Note: the PDK is modified. The flow below ran on ASAP7 with modified .lib files, in which the cells' delays, pin capacitances and power were randomly rescaled. The results are therefore not those of the original ASAP7. The other PDK files (.lef, .gds, wire RC) are unchanged.

[src/rtl/inst_fetch.sv]
// Instruction fetch unit: drives InstROM addresses and registers the returned
// instruction into a one-entry valid/ready output stage, with redirect and halt.
module inst_fetch #(
  parameter int                 A_W        = 7,
  parameter int                 I_W        = 9,
  parameter logic [A_W-1:0]     START_ADDR = 7'd0,
  parameter logic [I_W-1:0]     HALT_INST  = 9'h1FF
) (
  input  logic           Clk,
  input  logic           Reset,
  input  logic           Start,
  output logic [A_W-1:0] InstAddress,
  input  logic [I_W-1:0] InstIn,
  output logic [I_W-1:0] InstOut,
  output logic [A_W-1:0] PCOut,
  output logic           InstValid,
  input  logic           InstReady,
  input  logic           Redirect,
  input  logic [A_W-1:0] RedirectTarget,
  output logic           Done
);

  // state  | meaning
  // IDLE   | waiting for Start after reset
  // FETCH  | fetching one instruction per cycle when the output stage can load
  // DRAIN  | halt instruction captured, waiting for decode to accept it
  // HALTED | program finished, Done high until the next Start
  typedef enum logic [1:0] {IDLE, FETCH, DRAIN, HALTED} state_t;

  state_t         state, stateNext;
  logic [A_W-1:0] pc, pcNext;
  logic [I_W-1:0] instOutNext;
  logic [A_W-1:0] pcOutNext;
  logic           validNext, doneNext;
  logic           acc, load;

  assign acc         = InstValid & InstReady;
  assign load        = ~InstValid | acc;
  assign InstAddress = pc;

  always_ff @(posedge Clk or posedge Reset) begin
    if (Reset) begin
      state     <= IDLE;
      pc        <= START_ADDR;
      InstOut   <= '0;
      PCOut     <= '0;
      InstValid <= 1'b0;
      Done      <= 1'b0;
    end else begin
      state     <= stateNext;
      pc        <= pcNext;
      InstOut   <= instOutNext;
      PCOut     <= pcOutNext;
      InstValid <= validNext;
      Done      <= doneNext;
    end
  end

  always_comb begin
    stateNext   = state;
    pcNext      = pc;
    instOutNext = InstOut;
    pcOutNext   = PCOut;
    validNext   = InstValid;
    doneNext    = Done;
    unique case (state)
      IDLE: begin
        if (Start) begin
          stateNext = FETCH;
          pcNext    = START_ADDR;
        end
      end
      FETCH: begin
        // Redirect wins over a load; a same-cycle accept still hands off first.
        if (Redirect) begin
          pcNext    = RedirectTarget;
          validNext = 1'b0;
        end else if (load) begin
          instOutNext = InstIn;
          pcOutNext   = pc;
          validNext   = 1'b1;
          if (InstIn == HALT_INST) begin
            stateNext = DRAIN;
          end else begin
            pcNext = pc + A_W'(1);
          end
        end
      end
      DRAIN: begin
        if (Redirect) begin
          pcNext    = RedirectTarget;
          validNext = 1'b0;
          stateNext = FETCH;
        end else if (acc) begin
          validNext = 1'b0;
          doneNext  = 1'b1;
          stateNext = HALTED;
        end
      end
      HALTED: begin
        if (Start) begin
          pcNext    = START_ADDR;
          doneNext  = 1'b0;
          stateNext = FETCH;
        end
      end
      default: stateNext = IDLE;
    endcase
  end

endmodule

[config.mk]
export PLATFORM = asap7
export DESIGN_NAME = inst_fetch
export DESIGN_NICKNAME = d
export VERILOG_FILES = /design/src/rtl/inst_fetch.sv
export SDC_FILE = /design/constraint.sdc
export NUM_CORES = 1
export LEC_CHECK = 0
export ABC_AREA = 1
export BUFFER_PORTS_ARGS = -buffer_cell BUFx3_ASAP7_75t_R
export CORE_ASPECT_RATIO = 2
export CORE_MARGIN = 1.2
export CORE_UTILIZATION = 45
export CORNER = WC
export DETAILED_ROUTE_END_ITERATION = 10
export PLACE_DENSITY = 0.69
export SLEW_MARGIN = 25
export SYNTH_ARGS = -nofsm -noshare
export SYNTH_HDL_FRONTEND = slang
export SYNTH_SLANG_ARGS = --single-unit
export WC_NLDM_LIB_FILES = /design/modified/asap7sc7p5t_AO_RVT_SS_nldm_211120.lib /design/modified/asap7sc7p5t_INVBUF_RVT_SS_nldm_220122.lib /design/modified/asap7sc7p5t_OA_RVT_SS_nldm_211120.lib /design/modified/asap7sc7p5t_SIMPLE_RVT_SS_nldm_211120.lib /design/modified/asap7sc7p5t_SEQ_RVT_SS_nldm_220123.lib
[constraint.sdc]
# times in ps, capacitances in fF
create_clock -name Clk -period 260 [get_ports Clk]
set_input_delay 13 -clock Clk [delete_from_list [all_inputs] [get_ports Clk]]
set_output_delay 13 -clock Clk [all_outputs]
set_load 10 [all_outputs]
[asap7_excerpts/config.mk]
# Some lines of asap7/config.mk
# A value set with ?= is a default, which the design's own settings replace.
export DONT_USE_CELLS          = *x1p*_ASAP7* *xp*_ASAP7*
export DONT_USE_CELLS          += SDF* ICG*
export IO_PLACER_H             ?= M4
export IO_PLACER_V             ?= M5
export PLACE_DENSITY ?= 0.60
export MIN_ROUTING_LAYER       ?= M2
export MIN_CLK_ROUTING_LAYER   ?= M4
export MAX_ROUTING_LAYER       ?= M7
[asap7_excerpts/tech.lef]
# Some lines of asap7/lef/asap7_tech_1x_201209.lef
LAYER M2
  TYPE ROUTING ;
  DIRECTION HORIZONTAL ;
  WIDTH 0.018 ;
  PITCH 0.045 0.036 ;
END M2
LAYER M3
  TYPE ROUTING ;
  DIRECTION VERTICAL ;
  PITCH 0.036 ;
  WIDTH 0.018 ;
END M3
LAYER M4
  TYPE ROUTING ;
  DIRECTION HORIZONTAL ;
  PITCH 0.048 ;
  WIDTH 0.024 ;
END M4
LAYER M5
  TYPE ROUTING ;
  DIRECTION VERTICAL ;
  PITCH 0.048 ;
  WIDTH 0.024 ;
END M5
LAYER M6
  TYPE ROUTING ;
  DIRECTION HORIZONTAL ;
  PITCH 0.064 ;
  WIDTH 0.032 ;
END M6
LAYER M7
  TYPE ROUTING ;
  DIRECTION VERTICAL ;
  PITCH 0.064 ;
  WIDTH 0.032 ;
  TYPE ROUTING ;
  DIRECTION VERTICAL ;
END M7
# Some lines of asap7/lef/asap7sc7p5t_28_R_1x_220121a.lef
SITE asap7sc7p5t
  CLASS CORE ;
  SIZE 0.054 BY 0.270 ;
END asap7sc7p5t
[asap7_excerpts/setRC.tcl]
# Some lines of asap7/setRC.tcl
# Resistance in kohm and capacitance in fF, per um of wire. Final timing uses extracted values instead.
set_layer_rc -layer M2 -resistance 4.62311E-02 -capacitance 1.84542E-01
set_layer_rc -layer M3 -resistance 3.63251E-02 -capacitance 1.53955E-01
set_layer_rc -layer M4 -resistance 2.03083E-02 -capacitance 1.89434E-01
set_layer_rc -layer M5 -resistance 1.93005E-02 -capacitance 1.71593E-01
set_layer_rc -layer M6 -resistance 1.18619E-02 -capacitance 1.76146E-01
set_layer_rc -layer M7 -resistance 1.25311E-02 -capacitance 1.47030E-01
set_wire_rc -signal -resistance 3.23151E-02 -capacitance 1.73323E-01
set_wire_rc -clock -resistance 5.13971E-02 -capacitance 1.44549E-01
[asap7_excerpts/modified/cells.lib]
/* modified .lib: these are not the original PDK's values */
/* An excerpt, not the whole library; the values are the modified ones that the flow read. It holds,
   for a selection of cell families, the type with the most instances after synthesis of run 1. It
   also covers part of the worst setup path after layout of run 1. Delay tables are given for some
   arcs of that path, cut to the rows and columns near its slews and loads. Further tables are
   examples, with their first few index points only. All files have the units and conditions of the
   first. Other cells, attributes and tables are omitted. */
/* /design/modified/asap7sc7p5t_AO_RVT_SS_nldm_211120.lib (modified) */
library (asap7sc7p5t_AO_RVT_SS_nldm_211120) {
  delay_model : table_lookup;
  capacitive_load_unit (1,ff);
  leakage_power_unit : "1pW";
  time_unit : "1ps";
  voltage_unit : "1V";
  input_threshold_pct_fall : 50;
  input_threshold_pct_rise : 50;
  nom_voltage : 0.63;
  output_threshold_pct_fall : 50;
  output_threshold_pct_rise : 50;
  slew_lower_threshold_pct_fall : 10;
  slew_lower_threshold_pct_rise : 10;
  slew_upper_threshold_pct_fall : 90;
  slew_upper_threshold_pct_rise : 90;
  lu_table_template (delay_template_7x7_x1) {
    variable_1 : input_net_transition;
    variable_2 : total_output_net_capacitance;
  }
  power_lut_template (power_template_7x7_x1) {
    variable_1 : input_transition_time;
    variable_2 : total_output_net_capacitance;
  }
  cell (AO21x1_ASAP7_75t_R) {
    area : 0.08748;
    leakage_power () {
      value : 1739.17;
    }
    pin (Y) {
      direction : output;
      function : "(A1 * A2) + (B)";
      timing () {
        related_pin : "A1";
        timing_sense : positive_unate;
        timing_type : combinational;
        cell_rise (delay_template_7x7_x1) {
          index_1 ("5, 10");
          index_2 ("0.72, 1.44, 2.88");
          values ( \
            "16.6807, 20.2302, 26.7698", \
            "17.5343, 21.0859, 27.6246" \
          );
        }
      }
      internal_power () {
        related_pin : "B";
        when : "(!A1 * !A2)";
        rise_power (power_template_7x7_x1) {
          index_1 ("5, 10, 20");
          index_2 ("0.72, 1.44");
          values ( \
            "0.0660539, 0.0682208", \
            "0.0641406, 0.0663913", \
            "0.0606226, 0.0626141" \
          );
        }
      }
    }
    pin (A1) {
      direction : input;
      capacitance : 0.535086;
    }
    pin (A2) {
      direction : input;
      capacitance : 0.549382;
    }
    pin (B) {
      direction : input;
      capacitance : 0.550307;
    }
  }
}
/* /design/modified/asap7sc7p5t_INVBUF_RVT_SS_nldm_220122.lib (modified) */
library (asap7sc7p5t_INVBUF_RVT_SS_nldm_211120) {
  lu_table_template (delay_template_7x7_x1) {
    variable_1 : input_net_transition;
    variable_2 : total_output_net_capacitance;
  }
  cell (BUFx2_ASAP7_75t_R) {
    area : 0.0729;
    pin (Y) {
      direction : output;
      function : "A";
      timing () {
        related_pin : "A";
        timing_sense : positive_unate;
        timing_type : combinational;
        cell_fall (delay_template_7x7_x1) {
          index_1 ("20, 40, 80");
          index_2 ("2.88, 5.76");
          values ( \
            "23.3163, 28.2145", \
            "27.6802, 32.5589", \
            "34.7516, 39.818" \
          );
        }
      }
    }
    pin (A) {
      direction : input;
      capacitance : 0.62806;
    }
  }
  cell (BUFx3_ASAP7_75t_R) {
    area : 0.08748;
    leakage_power () {
      value : 2489.39;
    }
    pin (Y) {
      direction : output;
      function : "A";
    }
    pin (A) {
      direction : input;
      capacitance : 0.728757;
    }
  }
  cell (INVx1_ASAP7_75t_R) {
    area : 0.04374;
    leakage_power () {
      value : 459.653;
    }
    pin (Y) {
      direction : output;
      function : "!A";
    }
    pin (A) {
      direction : input;
      capacitance : 0.572978;
    }
  }
  cell (INVx4_ASAP7_75t_R) {
    area : 0.08748;
    pin (Y) {
      direction : output;
      function : "!A";
      timing () {
        related_pin : "A";
        timing_sense : negative_unate;
        timing_type : combinational;
        cell_rise (delay_template_7x7_x1) {
          index_1 ("20, 40");
          index_2 ("2.88, 5.76");
          values ( \
            "10.8851, 14.6121", \
            "14.4108, 19.5439" \
          );
        }
      }
    }
    pin (A) {
      direction : input;
      capacitance : 2.14923;
    }
  }
}
/* /design/modified/asap7sc7p5t_OA_RVT_SS_nldm_211120.lib (modified) */
library (asap7sc7p5t_OA_RVT_SS_nldm_211120) {
  lu_table_template (delay_template_7x7_x1) {
    variable_1 : input_net_transition;
    variable_2 : total_output_net_capacitance;
  }
  cell (OAI21x1_ASAP7_75t_R) {
    area : 0.11664;
    leakage_power () {
      value : 1680.1;
    }
    pin (Y) {
      direction : output;
      function : "(!A1 * !A2) + (!B)";
      timing () {
        related_pin : "A1";
        timing_sense : negative_unate;
        timing_type : combinational;
        cell_rise (delay_template_7x7_x1) {
          index_1 ("5, 10");
          index_2 ("0.72, 1.44, 2.88");
          values ( \
            "11.4852, 15.0391, 22.0378", \
            "12.5574, 16.0944, 23.1434" \
          );
        }
      }
    }
    pin (A1) {
      direction : input;
      capacitance : 1.10022;
    }
    pin (A2) {
      direction : input;
      capacitance : 0.935573;
    }
    pin (B) {
      direction : input;
      capacitance : 1.24929;
    }
  }
}
/* /design/modified/asap7sc7p5t_SIMPLE_RVT_SS_nldm_211120.lib (modified) */
library (asap7sc7p5t_SIMPLE_RVT_SS_nldm_211120) {
  lu_table_template (delay_template_7x7_x1) {
    variable_1 : input_net_transition;
    variable_2 : total_output_net_capacitance;
  }
  power_lut_template (power_template_7x7_x1) {
    variable_1 : input_transition_time;
    variable_2 : total_output_net_capacitance;
  }
  cell (AND2x2_ASAP7_75t_R) {
    area : 0.08748;
    leakage_power () {
      value : 1490.58;
    }
    pin (Y) {
      direction : output;
      function : "(A * B)";
      timing () {
        related_pin : "A";
        timing_sense : positive_unate;
        timing_type : combinational;
        cell_rise (delay_template_7x7_x1) {
          index_1 ("5, 10, 20");
          index_2 ("1.44, 2.88, 5.76");
          values ( \
            "21.8153, 26.1895, 33.8939", \
            "22.9147, 27.2867, 34.9964", \
            "24.9342, 29.2926, 37" \
          );
        }
      }
    }
    pin (A) {
      direction : input;
      capacitance : 0.492246;
    }
    pin (B) {
      direction : input;
      capacitance : 0.539427;
    }
  }
  cell (NAND2x1_ASAP7_75t_R) {
    area : 0.08748;
    leakage_power () {
      value : 1152.49;
    }
    pin (Y) {
      direction : output;
      function : "(!A) + (!B)";
    }
    pin (A) {
      direction : input;
      capacitance : 0.832409;
    }
    pin (B) {
      direction : input;
      capacitance : 0.832;
    }
  }
  cell (NAND2x2_ASAP7_75t_R) {
    area : 0.1458;
    pin (Y) {
      direction : output;
      function : "(!A) + (!B)";
      timing () {
        related_pin : "B";
        timing_sense : negative_unate;
        timing_type : combinational;
        cell_rise (delay_template_7x7_x1) {
          index_1 ("20, 40");
          index_2 ("2.88, 5.76");
          values ( \
            "20.6963, 29.528", \
            "27.2113, 36.326" \
          );
        }
      }
    }
    pin (A) {
      direction : input;
      capacitance : 1.6121;
    }
    pin (B) {
      direction : input;
      capacitance : 1.71985;
    }
  }
  cell (NOR2x1_ASAP7_75t_R) {
    area : 0.08748;
    leakage_power () {
      value : 1257.85;
    }
    pin (Y) {
      direction : output;
      function : "(!A * !B)";
      internal_power () {
        related_pin : "B";
        rise_power (power_template_7x7_x1) {
          index_1 ("5, 10");
          index_2 ("0.72, 1.44, 2.88");
          values ( \
            "0.150413, 0.152602, 0.153804", \
            "0.14638, 0.149006, 0.151203" \
          );
        }
      }
    }
    pin (A) {
      direction : input;
      capacitance : 0.930803;
    }
    pin (B) {
      direction : input;
      capacitance : 0.946097;
    }
  }
  cell (NOR2x2_ASAP7_75t_R) {
    area : 0.1458;
    pin (Y) {
      direction : output;
      function : "(!A * !B)";
      timing () {
        related_pin : "B";
        timing_sense : negative_unate;
        timing_type : combinational;
        cell_rise (delay_template_7x7_x1) {
          index_1 ("10, 20, 40");
          index_2 ("1.44, 2.88, 5.76");
          values ( \
            "7.98869, 10.7792, 16.1971", \
            "9.6733, 12.4586, 17.8747", \
            "12.0308, 15.7045, 21.544" \
          );
        }
      }
    }
    pin (A) {
      direction : input;
      capacitance : 1.79203;
    }
    pin (B) {
      direction : input;
      capacitance : 1.90795;
    }
  }
  cell (NOR3x2_ASAP7_75t_R) {
    area : 0.2916;
    pin (Y) {
      direction : output;
      function : "(!A * !B * !C)";
      timing () {
        related_pin : "B";
        timing_sense : negative_unate;
        timing_type : combinational;
        cell_rise (delay_template_7x7_x1) {
          index_1 ("10, 20");
          index_2 ("2.88, 5.76");
          values ( \
            "13.4848, 18.9013", \
            "14.9734, 20.4168" \
          );
        }
      }
    }
    pin (A) {
      direction : input;
      capacitance : 2.47841;
    }
    pin (B) {
      direction : input;
      capacitance : 2.41242;
    }
    pin (C) {
      direction : input;
      capacitance : 2.21781;
    }
  }
  cell (OR3x1_ASAP7_75t_R) {
    area : 0.08748;
    leakage_power () {
      value : 1382;
    }
    pin (Y) {
      direction : output;
      function : "(A) + (B) + (C)";
      timing () {
        related_pin : "A";
        timing_sense : positive_unate;
        timing_type : combinational;
        cell_rise (delay_template_7x7_x1) {
          index_1 ("5, 10");
          index_2 ("0.72, 1.44");
          values ( \
            "20.4058, 25.5754", \
            "22.2558, 27.4507" \
          );
        }
      }
    }
    pin (A) {
      direction : input;
      capacitance : 0.598605;
    }
    pin (B) {
      direction : input;
      capacitance : 0.556884;
    }
    pin (C) {
      direction : input;
      capacitance : 0.557452;
    }
  }
  cell (TIEHIx1_ASAP7_75t_R) {
    area : 0.04374;
    leakage_power () {
      value : 0.947957;
    }
    pin (H) {
      direction : output;
      function : "1";
    }
  }
  cell (XOR2x2_ASAP7_75t_R) {
    area : 0.16038;
    leakage_power () {
      value : 2238.24;
    }
    pin (Y) {
      direction : output;
      function : "(A * !B) + (!A * B)";
      timing () {
        related_pin : "A";
        timing_sense : positive_unate;
        timing_type : combinational;
        when : "!B";
        cell_rise (delay_template_7x7_x1) {
          index_1 ("5, 10");
          index_2 ("1.44, 2.88, 5.76");
          values ( \
            "19.7619, 23.4146, 29.7082", \
            "20.6333, 24.2782, 30.5673" \
          );
        }
      }
    }
    pin (A) {
      direction : input;
      capacitance : 0.872673;
    }
    pin (B) {
      direction : input;
      capacitance : 0.928191;
    }
  }
}
/* /design/modified/asap7sc7p5t_SEQ_RVT_SS_nldm_220123.lib (modified) */
library (asap7sc7p5t_SEQ_RVT_SS_nldm_220123) {
  lu_table_template (delay_template_7x7) {
    variable_1 : input_net_transition;
    variable_2 : total_output_net_capacitance;
  }
  power_lut_template (passive_power_template_7x1) {
    variable_1 : input_transition_time;
  }
  cell (DFFASRHQNx1_ASAP7_75t_R) {
    area : 0.37908;
    leakage_power () {
      value : 4084.48;
    }
    pin (QN) {
      direction : output;
      function : "IQN";
      timing () {
        related_pin : "CLK";
        timing_sense : non_unate;
        timing_type : rising_edge;
        cell_fall (delay_template_7x7) {
          index_1 ("20, 40");
          index_2 ("2.88, 5.76");
          values ( \
            "72.2258, 85.7855", \
            "76.789, 90.3395" \
          );
        }
      }
    }
    pin (CLK) {
      direction : input;
      capacitance : 0.351525;
      internal_power () {
        when : "(!D * !RESETN * !SETN * !QN)";
        rise_power (passive_power_template_7x1) {
          index_1 ("5, 10");
          values ( \
            "0.256844, 0.254942" \
          );
        }
      }
    }
    pin (D) {
      direction : input;
      capacitance : 0.427527;
    }
    pin (RESETN) {
      direction : input;
      capacitance : 0.57026;
    }
    pin (SETN) {
      direction : input;
      capacitance : 0.831392;
    }
    ff (IQN,IQNN) {
      clear : "!SETN";
      clocked_on : "CLK";
      next_state : "!D";
      preset : "!RESETN";
    }
  }
}
Results with the modified .lib:
======== The excerpt's cells in the synthesized netlist of run 1 ========
cells by type
  library cell                   count  total area (um2)
  NOR2x1                         46     4.024
  INVx1                          32     1.400
  DFFASRHQNx1                    27     10.235
  AO21x1                         20     1.750
  NAND2x1                        11     0.962
  OAI21x1                        9      1.050
  NOR2x2                         8      1.166
  AND2x2                         6      0.525
  XOR2x2                         3      0.481
  NAND2x2                        3      0.437
  BUFx3                          2      0.175
  NOR3x2                         1      0.292
  INVx4                          1      0.087
  OR3x1                          1      0.087
  BUFx2                          1      0.073
  TIEHIx1                        1      0.044
  types not in the excerpt (12)  34     4.301
  all cells                      206    27.090

======== Cell delays on the worst setup path of the routed design of run 1 ========
With extracted wires. A load is pins plus wire; the timer also models wire resistance, so a delay can differ from the table's value at that load.
launch
  path type ............................... register to register
  launch clock arrival .................... 46.6 ps
arc by arc
  library cell  pins       edge in and out  wire delay to the input (ps)  slew at the input (ps)  fanout  load (fF)  arc delay (ps)  arrival at the output (ps)
  DFFASRHQNx1   CLK to QN  rise to fall     0.0                           22.7                    3       3.54       75.8            122.4
  BUFx2         A to Y     fall to fall     0.2                           44.7                    3       4.23       30.6            153.2
  NOR3x2        B to Y     fall to rise     0.5                           18.8                    6       5.22       19.1            172.7
  NOR2x1        A to Y     rise to fall     0.3                           30.5                    2       2.47       17.4            190.4
  NAND2x2       B to Y     fall to rise     0.2                           20.5                    3       4.32       25.1            215.8
  NOR2x2        A to Y     rise to fall     0.3                           40.6                    6       7.43       22.8            238.9
  INVx4         A to Y     fall to rise     1.0                           29.2                    5       5.28       16.0            255.9
  NOR2x1        B to Y     rise to fall     0.3                           20.1                    1       1.92       12.6            268.8
  NOR2x2        B to Y     fall to rise     0.1                           15.9                    1       0.61       7.4             276.2
at the end point
  data arrival time ....................... 276.3 ps
  data required time ...................... 289.2 ps
  slack ................................... 12.9 ps

Results with the modified .lib:
==> results_dict.tcl, run 1 <==
set metrics [dict create \
    status "finished with violations" \
    failed_checks "negative hold slack" \
    r2r-end "InstAddress[2]$_DFFE_PP0P_" \
    arrival_ps 276 \
    stdcell_area_um2 36.2 \
    timing.final.hold_violations 2 \
    crit_type "flip-flop to flip-flop" \
    yosysSeqAreaShare_pct 37.8 \
    core_area_um2 58.3 \
    start_kind "flip-flop" \
    grt_max_degree 34 \
    grt_pass1_vias 1964 \
    use_m4_pct 1.90 \
    period_share_pct 95.0 \
    m2_usage_pct 11.9 \
    fp.dieH_um 13.4 \
    dieWidth_um 7.89 \
    ctsLongestPathBuffers 2 \
    final_common_cell "NOR2x1" \
    tightest_slew_ps 99.7 \
    final_nets 324 \
    clk_pin_slew_ps 26 \
    finalSetupViolCount 0 \
    gp_congestion 0.473 \
    r2r_start "state[1]$_DFFE_PP0P_" \
    vias 1922 \
    crit_path_end_kind "flip-flop" \
    numCtsBuffers 3 \
    multi_input_area_um2 14.2 \
    slew_viol_final 0 \
    worst-path-max-fanout 6 \
    yosysUniqueCellTypes 28 \
    ys_warn_count 1 \
    maxCapViolations 0 \
    period_needed_ps 247 \
    ctsResizeCount 0 \
    htree_levels 1 \
    slew_headroom_pct 68.8 \
    timing.fmax_ghz 4.05 \
    min_path_type "input port to async pin" \
    track_usage_pct 6.14 \
    rr_worst_depth 8 \
    syn2layout_area_growth_pct 33.7 \
    cts_sinks 27 \
    io_pins 46 \
    rsz0062_at_grt "no" \
    seq_area_um2 10.2 \
    hpwl_um 407 \
    wl_um 506 \
    post-cts-setup-buffers 0 \
    start_util_pct 46.5 \
    synth_area_um2 27.1 \
    vdd_drop_max_v 0.0132 \
    synth.avg_cell_area_um2 0.132 \
    placed_cell_area_um2 34.4 \
    die_area_um2 105 \
    finalClockSkew_ps 1.16 \
    power.leakage_nw 316 \
    drtAntennaViolNets 0 \
    holdWs_ps -0.818 \
    rows 40 \
    fin_tns_setup_ps 0 \
    clockRootBuffer "BUFx4" \
    grt_most_used_layer "M3" \
    m3_usage_pct 13.4 \
    reg2reg_setup_slack_ps 13 \
    via_per_inst 5.03 \
    powerDensity_mw_per_mm2 21200 \
    fillers 349 \
    grt_pass1_wl_um 848 \
    route.detailed.drc 0 \
    grt.overflow.total 0 \
    drive_above_1_share_pct 36.8 \
    required_ps 289 \
    routedWlPerCell_um 1.32 \
    cts_tree "done" \
    final_cell_mix "NOR2x1 (46), BUFx3 (45), INVx1 (32), DFFASRHQNx1 (27), TIEHIx1 (27)" \
    num_antenna_cells 0 \
    clk_latency_ps 47 \
    ctsHoldBuffers 17 \
    dr.pass1.iters 2 \
    synthCells 206 \
    first_iter_violations 25 \
    portBuffers 45 \
    yosys_register_bits 27 \
]
-- state kept, by name, summed over array words and instances (netlist names) --
signal	count
InstValid	1
Done	1
state	2
InstOut	9
InstAddress	7
PCOut	7
-- power breakdown --
group / leakage [nW] / total [mW] / switching (mW) / internal [mW]
Combinational: 247 / 0.497 / 0.337 / 0.160
Clock: 5.05 / 0.0436 / 0.0268 / 0.0168
Sequential: 64.6 / 0.226 / 0.0339 / 0.192
-- how the worst max path moves through the flow --
| stage | start | endpoint | depth (start not counted) |
|---|---|---|---|
| floorplan | state[1]$_DFFE_PP0P_ | InstAddress[4]$_DFFE_PP0P_ | 8 |
| global placement | state[1]$_DFFE_PP0P_ | InstAddress[4]$_DFFE_PP0P_ | 8 |
| detailed placement | state[0]$_DFFE_PP0P_ | InstAddress[2]$_DFFE_PP0P_ | 8 |
| CTS | state[0]$_DFFE_PP0P_ | InstAddress[2]$_DFFE_PP0P_ | 8 |
| global route | state[0]$_DFFE_PP0P_ | InstAddress[2]$_DFFE_PP0P_ | 8 |
| finish | state[1]$_DFFE_PP0P_ | InstAddress[2]$_DFFE_PP0P_ | 8 |
-- synthesized netlist by cell type --
library cell / count / area (um2)
AND2x2: 6 / 0.525
AND3x1: 2 / 0.175
AO21x1: 20 / 1.75
AOI21x1: 7 / 0.816
AOI221x1: 1 / 0.204
BUFx12f: 1 / 0.262
BUFx2: 1 / 0.0729
BUFx3: 2 / 0.175
BUFx4f: 1 / 0.117
BUFx6f: 1 / 0.146
DFFASRHQNx1: 27 / 10.2
INVx1: 32 / 1.40
INVx11: 1 / 0.190
INVx2: 3 / 0.175
INVx4: 1 / 0.0875
NAND2x1: 11 / 0.962
NAND2x2: 3 / 0.437
NAND3x1: 1 / 0.160
NOR2x1: 46 / 4.02
NOR2x2: 8 / 1.17
NOR3x1: 6 / 0.962
NOR3x2: 1 / 0.292
OA21x2: 9 / 0.919
OAI21x1: 9 / 1.05
OR3x1: 1 / 0.0875
TIEHIx1: 1 / 0.0437
XOR2x1: 1 / 0.175
XOR2x2: 3 / 0.481
-- through the flow --
step	power [mW]	setup slack [ps]	std cells	utilization, %
floorplan	0.624	11.1	232	-
global placement	0.722	19.6	358	59.0
detailed placement	0.725	13.3	358	59.0
CTS	0.772	10.9	379	61.7
global route	0.795	2.20	382	62.1
finish	0.767	12.9	382	62.1
-- area by class of cell --
cell class | instances | area share (%)
Sequential cell | 27 | 28.3
Clock buffer | 3 | 0.845
Clock inverter | 1 | 0.201
Multi-Input combinational cell | 135 | 39.2
Timing Repair Buffer | 72 | 16.7
Tie cell | 27 | 3.26
Inverter | 37 | 5.11
Tap cell | 80 | 6.44
-- per-layer routing --
layer | share of wire (%) | up-vias | wire, um
M7 | 0 | - | 0
M6 | 0 | 0 | 0
M5 | 4.0 | 0 | 20
M4 | 8.9 | 26 | 45
M3 | 53 | 88 | 268
M2 | 34 | 1013 | 171
M1 | - | 795 | -
-- logic make-up after synthesis --
logic type	Yosys count	synth area share (%)
buffers and inverters	43	9.69
xor gates and xnor gates	4	2.42
and+or+nand+nor	85	32.5
DFF	27	37.8
other	1	0.161
AOI/OAI and AO/OA	46	17.5
-- critical path, cell delays in order (launching register included) --
cell and delay, ps:
DFFASRHQNx1 76, BUFx2 31, NOR3x2 19, NOR2x1 17, NAND2x2 25, NOR2x2 23
INVx4 16, NOR2x1 13, NOR2x2 7
(Power assumes the default switching activity.)
==> run 2, diff against run 1 <==
--- a/config.mk
+++ b/config.mk
@@ -12,7 +12,8 @@
 export CORE_UTILIZATION = 45
 export CORNER = WC
 export DETAILED_ROUTE_END_ITERATION = 10
-export PLACE_DENSITY = 0.69
+export GPL_TIMING_DRIVEN = 0
+export PLACE_DENSITY = 0.7
 export SLEW_MARGIN = 25
 export SYNTH_ARGS = -nofsm -noshare
 export SYNTH_HDL_FRONTEND = slang
Results with the modified .lib:
==> run 2 against run 1 <==
Against the previous run: the run now ends clean; global-route usage is 0.076 points lower; hold slack better by 2.5 ps; count of clock-buffer cells in the layout unchanged; utilization rose by 1.1 points; sequential share of layout area down 0.50 points; wire length shrank 1.8%; clock power decreased by 4%; combinational power about the same; final area is 1.8% higher; critical path depth unchanged; fmax down 2.1%; critical endpoint is now InstAddress[1]$_DFFE_PP0P_.
==> results_dict.tcl, run 2 (same netlist as run 1, synthesis figures left out) <==
set metrics [dict create \
    fin_ws_ps 7.56 \
    internal-power_uw 369 \
    route.detailed.drc 0 \
    required_ps 288 \
    seq_power_share_pct 29.8 \
    cts_tree "done" \
    slew_headroom_pct 80.4 \
    io_pins 46 \
    routedWlPerCell_um 1.28 \
    die_area_um2 105 \
    top_register "InstOut" \
    fp.dieH_um 13.4 \
    fin_total_pwr_uw 767 \
    grt_pass1_wl_um 838 \
    slew_viol_final 0 \
    period_needed_ps 252 \
    htree_levels 1 \
    maxCapViolations 0 \
    period_share_pct 97.1 \
    clockRootBuffer "BUFx4" \
    min_path_type "input port to flip-flop" \
    stdcell_area_um2 36.9 \
    num_antenna_cells 0 \
    crit_type "flip-flop to flip-flop" \
    power.leakage_nw 330 \
    wl_m2_um 180 \
    p_clk_share_pct 5.5 \
    ctsResizeCount 0 \
    portBuffers 44 \
    start_util_pct 46.5 \
    drtAntennaViolNets 0 \
    gp_congestion 0.474 \
    finalClockSkew_ps 2.70 \
    worst-path-max-fanout 6 \
    syn2layout_area_growth_pct 36.1 \
    fillers 341 \
    final_cell_mix "BUFx3 (47), NOR2x1 (46), INVx1 (32), DFFASRHQNx1 (27), TIEHIx1 (27)" \
    timing.fmax_ghz 3.96 \
    vias 1951 \
    dp_slack_ps -7.61 \
    first_iter_violations 37 \
    grt_max_degree 28 \
    wl_m4_um 39 \
    dr.pass1.iters 2 \
    crit_path_end_kind "flip-flop" \
    final_common_cell "BUFx3" \
    finalSetupViolCount 0 \
    arrival_ps 280 \
    cts_sinks 27 \
    switching_share_pct 51.8 \
    grt.overflow.total 0 \
    clk_pin_slew_ps 23 \
    clk_latency_ps 47 \
    wl_um 497 \
    core_area_um2 58.3 \
    track_usage_pct 6.06 \
    pwr-share-comb_pct 64.7 \
    placed_cell_area_um2 34.4 \
    drive_above_1_share_pct 37.8 \
    p_sw_uw 397 \
    timing.final.hold_violations 0 \
    ctsLongestPathBuffers 2 \
    largest_register_ffs 9 \
    status "finished, final reports clean" \
    start_kind "flip-flop" \
    tightest_slew_ps 62.8 \
    rows 40 \
    vdd_drop_max_v 0.0136 \
    numCtsBuffers 3 \
    powerDensity_mw_per_mm2 20800 \
    final_nets 329 \
    m3_length_um 251 \
    rsz0062_at_grt "no" \
    grt_pass1_vias 1916 \
    hpwl_um 392 \
    via_per_inst 5.04 \
    dieWidth_um 7.89 \
]
## run 2: cell count changes in the layout (fill, tap and decap cells not counted), sizes merged
cell,change
BUF,+5
## run 2: through the flow
| step | cells | hold WS [ps] | utilization (%) | setup TNS, ps |
|---|---|---|---|---|
| 2_1_floorplan | 232 | 19.4 | - | 0 |
| 3_3_place_gp | 356 | 34.6 | 59.0 | -32.7 |
| 3_5_place_dp | 356 | 35.0 | 59.0 | -36.3 |
| 4_1_cts | 379 | 0.0555 | 62.0 | 0 |
| 5_1_grt | 387 | 1.39 | 63.2 | 0 |
| 6_report | 387 | 1.69 | 63.2 | 0 |
## run 2: repair_timing
item                                    in CTS  in global routing
hold buffers                                16                  6
endpoints found under the setup margin       5                  2
setup buffers                                3                  0
pin swaps                                    0                  1
endpoints found under the hold margin       14                  9
## run 2: area by class of cell
cell class              instances  area (um2)  share of cell area, %
clock buffers                   3       0.306                  0.830
repair buffers                 71        5.95                   16.1
tie cells                      27        1.18                   3.20
flip-flops and latches         27        10.2                   27.8
clock inverters                 1      0.0583                  0.158
multi-input cells             135        14.2                   38.5
inverters                      37        1.85                   5.02
plain buffers                   6       0.773                   2.10
well taps                      80        2.33                   6.33
## run 2: routing by layer
layer / vias up / global-route usage [%] / share of wire (%)
M7: - / 0 / 0
M6: 0 / 0 / 0
M5: 0 / 2.55 / 5.0
M4: 22 / 1.86 / 7.8
M3: 78 / 12.5 / 51
M2: 1046 / 12.7 / 36
M1: 805 / - / -
## run 2: power by group through the flow
stage	clock network, mW	logic [mW]	registers, mW
2_1_floorplan	0	0.395	0.229
3_3_place_gp	0	0.486	0.233
3_5_place_dp	0	0.489	0.234
4_1_cts	0.0429	0.498	0.229
5_1_grt	0.0459	0.516	0.232
6_report	0.0420	0.496	0.229
## run 2: final timing paths
check,start,to,slack (ps),cells after the start
max,state[1]$_DFFE_PP0P_,InstAddress[1]$_DFFE_PP0P_,8,8
min reg2reg,PCOut[4]$_DFFE_PP0P_,PCOut[4]$_DFFE_PP0P_,67,2
max reg2reg,state[1]$_DFFE_PP0P_,InstAddress[1]$_DFFE_PP0P_,8,8
min,InstIn[4],InstOut[4]$_DFFE_PP0P_,2,3
min in group asynchronous,Reset,InstOut[4]$_DFFE_PP0P_,8,4
max in group asynchronous,Reset,InstAddress[1]$_DFFE_PP0P_,181,6
## run 2: critical path, stage by stage, from the launching register on
cell	delay [ps]
DFFASRHQNx1	78
BUFx2	31
NOR3x2	19
NOR2x1	17
NAND2x2	25
NOR2x2	23
INVx4	17
NOR2x1	13
NOR2x2	7
